**src/rtl/pulse_stretch.sv**
```systemverilog
// pulse_stretch: regenerates one-cycle strobes as output pulses that are
// HIGH_CYCLES wide and followed by at least GAP_CYCLES low cycles.
// Strobes that arrive while a pulse is running are counted and replayed
// back-to-back, up to MAX_PENDING. When the count is already at
// MAX_PENDING, a new strobe is dropped and a one-cycle overflow flag is raised.
//
// Optional feature macro: PULSE_RETRIGGER_EN
//   defined   : a strobe during HIGH restarts the high count, which extends
//               the current pulse; it does not change pending or overflow.
//   undefined : a strobe during HIGH is queued like any other busy strobe.
//
// state | meaning
// ------+-----------------------------------------------------------
// IDLE  | no pulse in progress, waiting for pulse_in
// HIGH  | level_out high, cnt counts down the remaining high cycles
// GAP   | level_out low, cnt counts down the remaining gap cycles;
//       | on the last gap cycle a queued or simultaneous strobe
//       | starts the next pulse immediately
module pulse_stretch #(
    parameter int HIGH_CYCLES = 4,
    parameter int GAP_CYCLES  = 2,
    parameter int MAX_PENDING = 3,
    parameter int PW          = $clog2(MAX_PENDING + 1)
) (
    input  logic          clk,
    input  logic          rst_n,
    input  logic          pulse_in,
    output logic          level_out,
    output logic          busy,
    output logic [PW-1:0] pending,
    output logic          overflow
);

    localparam int CMAX = (HIGH_CYCLES > GAP_CYCLES) ? HIGH_CYCLES : GAP_CYCLES;
    localparam int CW   = (CMAX > 1) ? $clog2(CMAX) : 1;

    localparam logic [CW-1:0] HIGH_LOAD = CW'(HIGH_CYCLES - 1);
    localparam logic [CW-1:0] GAP_LOAD  = CW'(GAP_CYCLES - 1);
    localparam logic [PW-1:0] PEND_MAX  = PW'(MAX_PENDING);

    typedef enum logic [1:0] {
        ST_IDLE = 2'd0,
        ST_HIGH = 2'd1,
        ST_GAP  = 2'd2
    } state_t;

    state_t          state_q, state_d;
    logic [CW-1:0]   cnt_q, cnt_d;
    logic [PW-1:0]   pending_q, pending_d;
    logic            level_q, level_d;
    logic            overflow_q, overflow_d;
    logic            queue_req;

    // State, counter and registered outputs; reset clears everything at once.
    always_ff @(posedge clk or negedge rst_n) begin
        if (!rst_n) begin
            state_q    <= ST_IDLE;
            cnt_q      <= '0;
            pending_q  <= '0;
            level_q    <= 1'b0;
            overflow_q <= 1'b0;
        end else begin
            state_q    <= state_d;
            cnt_q      <= cnt_d;
            pending_q  <= pending_d;
            level_q    <= level_d;
            overflow_q <= overflow_d;
        end
    end

    // Next state, counter and pending-queue update.
    always_comb begin
        state_d    = state_q;
        cnt_d      = cnt_q;
        pending_d  = pending_q;
        overflow_d = 1'b0;
        queue_req  = 1'b0;

        case (state_q)
            ST_IDLE: begin
                if (pulse_in) begin
                    state_d = ST_HIGH;
                    cnt_d   = HIGH_LOAD;
                end
            end

            ST_HIGH: begin
`ifdef PULSE_RETRIGGER_EN
                if (pulse_in) begin
                    cnt_d = HIGH_LOAD;
                end else if (cnt_q == '0) begin
                    state_d = ST_GAP;
                    cnt_d   = GAP_LOAD;
                end else begin
                    cnt_d = cnt_q - 1'b1;
                end
`else
                queue_req = pulse_in;
                if (cnt_q == '0) begin
                    state_d = ST_GAP;
                    cnt_d   = GAP_LOAD;
                end else begin
                    cnt_d = cnt_q - 1'b1;
                end
`endif
            end

            ST_GAP: begin
                if (cnt_q != '0) begin
                    cnt_d     = cnt_q - 1'b1;
                    queue_req = pulse_in;
                end else if (pending_q != '0) begin
                    // A strobe on this cycle replaces the one we dequeue.
                    state_d = ST_HIGH;
                    cnt_d   = HIGH_LOAD;
                    if (!pulse_in) begin
                        pending_d = pending_q - 1'b1;
                    end
                end else if (pulse_in) begin
                    state_d = ST_HIGH;
                    cnt_d   = HIGH_LOAD;
                end else begin
                    state_d = ST_IDLE;
                    cnt_d   = '0;
                end
            end

            default: begin
                state_d   = ST_IDLE;
                cnt_d     = '0;
                pending_d = '0;
            end
        endcase

        if (queue_req) begin
            if (pending_q < PEND_MAX) begin
                pending_d = pending_q + 1'b1;
            end else begin
                overflow_d = 1'b1;
            end
        end
    end

    // Outputs: level follows the next state so that it is registered, and
    // busy is decoded from the state register alone.
    always_comb begin
        level_d = (state_d == ST_HIGH);
        busy    = (state_q == ST_HIGH) || (state_q == ST_GAP);
    end

    assign level_out = level_q;
    assign pending   = pending_q;
    assign overflow  = overflow_q;

endmodule

```
**config.mk**
```make
export PLATFORM = ihp-sg13g2
export DESIGN_NAME = pulse_stretch
export DESIGN_NICKNAME = d
export VERILOG_FILES = /design/src/rtl/pulse_stretch.sv
export SDC_FILE = /design/constraint.sdc
export NUM_CORES = 1
export LEC_CHECK = 0
export ABC_CLOCK_PERIOD_IN_PS = 1500
export BUFFER_PORTS_ARGS = -buffer_cell sg13g2_buf_2
export CAP_MARGIN = 20
export CELL_PAD_IN_SITES_DETAIL_PLACEMENT = 0
export CELL_PAD_IN_SITES_GLOBAL_PLACEMENT = 1
export CORE_AREA = 20 20 83 86
export CTS_BUF_LIST = sg13g2_buf_16
export CTS_CLUSTER_DIAMETER = 40
export DETAILED_ROUTE_END_ITERATION = 8
export DIE_AREA = 0 0 103 106
export MAX_ROUTING_LAYER = Metal4
export PLACE_DENSITY_LB_ADDON = 0.1
export SLEW_MARGIN = 20
export SYNTH_ARGS = -nofsm -noshare
export SYNTH_HDL_FRONTEND = slang
export SYNTH_SLANG_ARGS = --single-unit
```
**constraint.sdc**
```tcl
create_clock -name clk -period 1.5 [get_ports clk]
set_input_delay 0.15 -clock clk [delete_from_list [all_inputs] [get_ports clk]]
set_output_delay 0.15 -clock clk [all_outputs]
set_load 0.1 [all_outputs]
```
==> results.md <==
Pwr:
- The leakage power summed over all cells is 178 nW.
- The internal cell power is about 820 uW.
- The power density over the cells is around 1300 nW/um2.
- The proportion of power drawn by combinational gates is 0.395.
- The overall power of the completed layout is 1.34 mW.
- Of the total power, the share spent switching nets is 0.385.
- The switching power total is 514 uW.
- VDD sags by at most 3290 uV.
- The fraction of power consumed by sequential logic is 0.333.
- The proportion of power drawn by the clock network is 0.272.

Clock tree:
- TritonCTS built the clock tree.
- The clock-pin transition on the worst setup and hold timing paths is approximately 20 ps.
- The number of buffers on the longest clock path is 2.
- Buffers inserted during clock tree synthesis total 3.
- The tree is rooted in a buf_16.
- The clock reaches the later pin of the worst-skew pair after 120 ps.
- The number of gates resized after CTS is 0.
- In this run the post-CTS setup repair buffer count came out at 0.
- The number of hold buffers added after CTS was 0.
- The tree built by TritonCTS fans out to 7 sinks.
- In this run the number of H-tree levels came out at 1.

Floorplan:
- The top-level port count is 8.
- The die is 106 um tall.
- The total die area is 10,900 um2.
- The core area is 3770 um2.
- The initial utilization of the core area, before any placement, comes to 0.219.
- The number of well taps is 0.
- The overall die width is 103 um.
- The number of placement rows is 16.

Cells and area:
- The layout overhead on the synthesized area is 20.9%.
- The fraction of layout instances using a drive strength above 1 is 0.188.
- The repair_antennas step left the layout with diodes totalling 0.
- At the end of the flow the core is filled with cells to 0.264.
- The post-layout net count is 68.
- Counting the fill cells in the layout gives 268.

Worst setup path:
- The endpoint of the most critical setup path is busy.
- The startpoint identified for the worst register-to-register timing path is cnt_q[0]$_DFFE_PN0P_.
- The category of the critical setup timing path is reg -> out.
- The reg-to-reg setup timing slack is 540 ps.
- The startpoint class of the critical path is a flop.
- The critical path goes through buf_1 -> xor2_1 -> buf_2.
- In this run the critical register-to-register path is captured at pending[0]$_DFF_PN0_.
- The biggest cell delay along the critical path is 250 ps.
- The worst-path maximum fanout is 8.
- The data arrival time of the critical path is ~930 ps.
- The category of the worst setup path capture point is an output pin.
- For the worst flop-to-flop path, the logic depth is 4.
- For the worst setup path, the data required time is 1350 ps.
- On the critical path, the stage with the largest delay is an instance of dfrbpq_1.
- The most critical setup path has its startpoint at state_q[0]$_DFF_PN0_.

Routing:
- After detailed routing, the number of remaining DRC violations is 0.
- The antenna violation net count after detailed routing is 0.
- The first routing iteration left 53 violations.
- The average routed wire per standard cell is about 25 um.
- The detailed-routing iteration count for the pre-antenna-repair pass is 3.
- Using the TritonRoute via totals, the vias-per-cell ratio works out to 6.22.
- The routed design has 1610 um of wire.
- The total number of vias is 398.

Global route:
- In the global route stage, overall resource usage came out at 0.0323.
- The number of global-route vias before repair is 422.
- The global-route wire length before repair is ~2600 um.
- Global routing finished with a remaining overflow of 0.
- The pin count of the biggest net entering global routing is 9.
- The initial antenna violation count came to 0.

STA:
- Across all hold checks on the routed design, the worst slack comes to ~280 ps.
- Clock skew on the completed layout was measured at 0.693 ps.
- The number of setup violations in the final report is 0.
- The measured slew at the worst slew-check pin is roughly 230 ps.
- Measured against its own limit, the worst slew margin works out to 0.910.
- The worst path needs around 1100 ps of the cycle, external delays included.
- After layout, the worst setup slack is 422 ps.
- The total negative slack is 0 ps.
- The post-route clock period utilization is 0.718.
- Setup repair after global routing left no endpoint under its margin.
- Static timing analysis puts the maximum clock frequency at 928 MHz.
- The max-fanout violation count came to 0.
- The final count of hold timing violations is 0.
- The number of pins with negative max-slew slack in the final report came to 0.

Logic synthesis:
- The area share of the leading cell type in the synthesized netlist is 0.415.
- The sequential element share of the synthesized area is 0.415.
- Ranked by total cell area, the synthesized netlist is headed by dfrbpq_1 42%, a21oi_1 7.7%, o21ai_1 7.7%.
- The count of warnings emitted by yosys is 1.
- The net count after synthesis is between 50 and 60.
- The average size of a mapped cell is 15.9 um2.
- Ranked by instance count, the synthesized netlist is headed by 7 x a21oi_1, 7 x dfrbpq_1, 7 x o21ai_1.
- The cell area that synthesis handed to floorplanning was 826 um2.
- The synthesized design spends more area on one cell type than any other, namely dfrbpq_1.
- For this run, the leading register cell type out of synthesis is dfrbpq_1.
- The synthesized netlist cell count is 52.
- Synthesis inferred 7 register bits.
- In this run, distinct cell masters in the synthesized netlist total 23.

Min path:
- The worst hold-check path type is in -> async.

Place:
- In this run the tool buffered the top-level ports with 7 buffer cells.
- Detailed placement ended at an HPWL of 1220 um.
- The setup slack at placement is 533 ps.
- At the end of routability-driven placement, the weighted congestion stood at ~0.60.

Run:
- The reported max-cap violation count is 0.

Status:
- The run finished with clean final reports.
per-layer routing:
| metal | GRT usage | vias up | wire length [um] |
|---|---|---|---|
| Metal1 | - | 218 | - |
| Metal2 | 0.0570 | 180 | 857 |
| Metal3 | 0.0379 | 0 | 747 |
| Metal4 | 0 | 0 | 0 |
| Metal5 | - | - | 0 |
power groups by stage:
stage          sequential (mW)  clock, mW  combinational, mW
6_report                 0.445      0.364              0.528
5_1_grt                  0.459      0.373              0.570
4_1_cts                  0.449      0.366              0.533
3_5_place_dp             0.450          0              0.530
3_3_place_gp             0.455          0              0.538
2_1_floorplan            0.553          0              0.351
area by class of cell:
| cell class | instances | area [um2] | share of cell area |
|---|---|---|---|
| clock inverters | 1 | 5.44 | 0.00545 |
| inverters | 2 | 10.9 | 0.0109 |
| clock buffers | 3 | 136 | 0.136 |
| repair buffers | 11 | 92.5 | 0.0927 |
| multi-input cells | 40 | 410 | 0.411 |
| flip-flops and latches | 7 | 343 | 0.344 |
flip-flops by register name, summed over array words and instances (netlist names):
register  count
overflow      1
state_q       2
pending       2
cnt_q         2
critical path: cells and delay by family, from the launching register on:
kind | cells | cell delay, ps
flops | 1 | 250
buf+inv | 2 | 420
xor+xnor | 1 | 140
kinds of logic after synthesis:
family	count (synthesis)	synth area share
flip-flops	7	0.415
AO/OA/AOI/OAI	18	0.222
AND/OR/NAND/NOR	20	0.240
buffers and inverters	5	0.0879
XOR/XNOR	2	0.0352
worst min-delay path by stage:
stage	from	to	slack (ps)	depth (start not counted)
2_1_floorplan	pulse_in	overflow$_DFF_PN0_	240	2
3_3_place_gp	pending[1]$_DFF_PN0_	overflow$_DFF_PN0_	360	2
3_5_place_dp	pending[1]$_DFF_PN0_	overflow$_DFF_PN0_	360	2
4_1_cts	rst_n	pending[1]$_DFF_PN0_	270	1
5_1_grt	rst_n	pending[1]$_DFF_PN0_	280	1
6_report	rst_n	pending[1]$_DFF_PN0_	280	1
layout by cell type, fill, tap and decap left out:
master	instances
dfrbpq_1	7
a21o_1	1
or2_2	1
and3_1	1
nand2b_1	2
or3_2	1
nor2_1	3
o21ai_1	7
nor3_1	1
or2_1	1
buf_2	7
nand3_1	2
inv_1	3
buf_1	4
nand2_1	2
a221oi_1	3
nor2b_1	1
nand3b_1	3
buf_16	3
or3_1	1
and2_1	1
a21oi_1	7
xnor2_1	1
xor2_1	1
per-stage QoR:
| stage | cells | cell area [um2] |
|---|---|---|
| detailed placement | 60 | 856 |
| floorplan | 52 | 826 |
| global placement | 60 | 856 |
| global route | 64 | 998 |
| finish | 64 | 998 |
| CTS | 64 | 998 |
No activity file was read; power rests on OpenSTA's default activity.
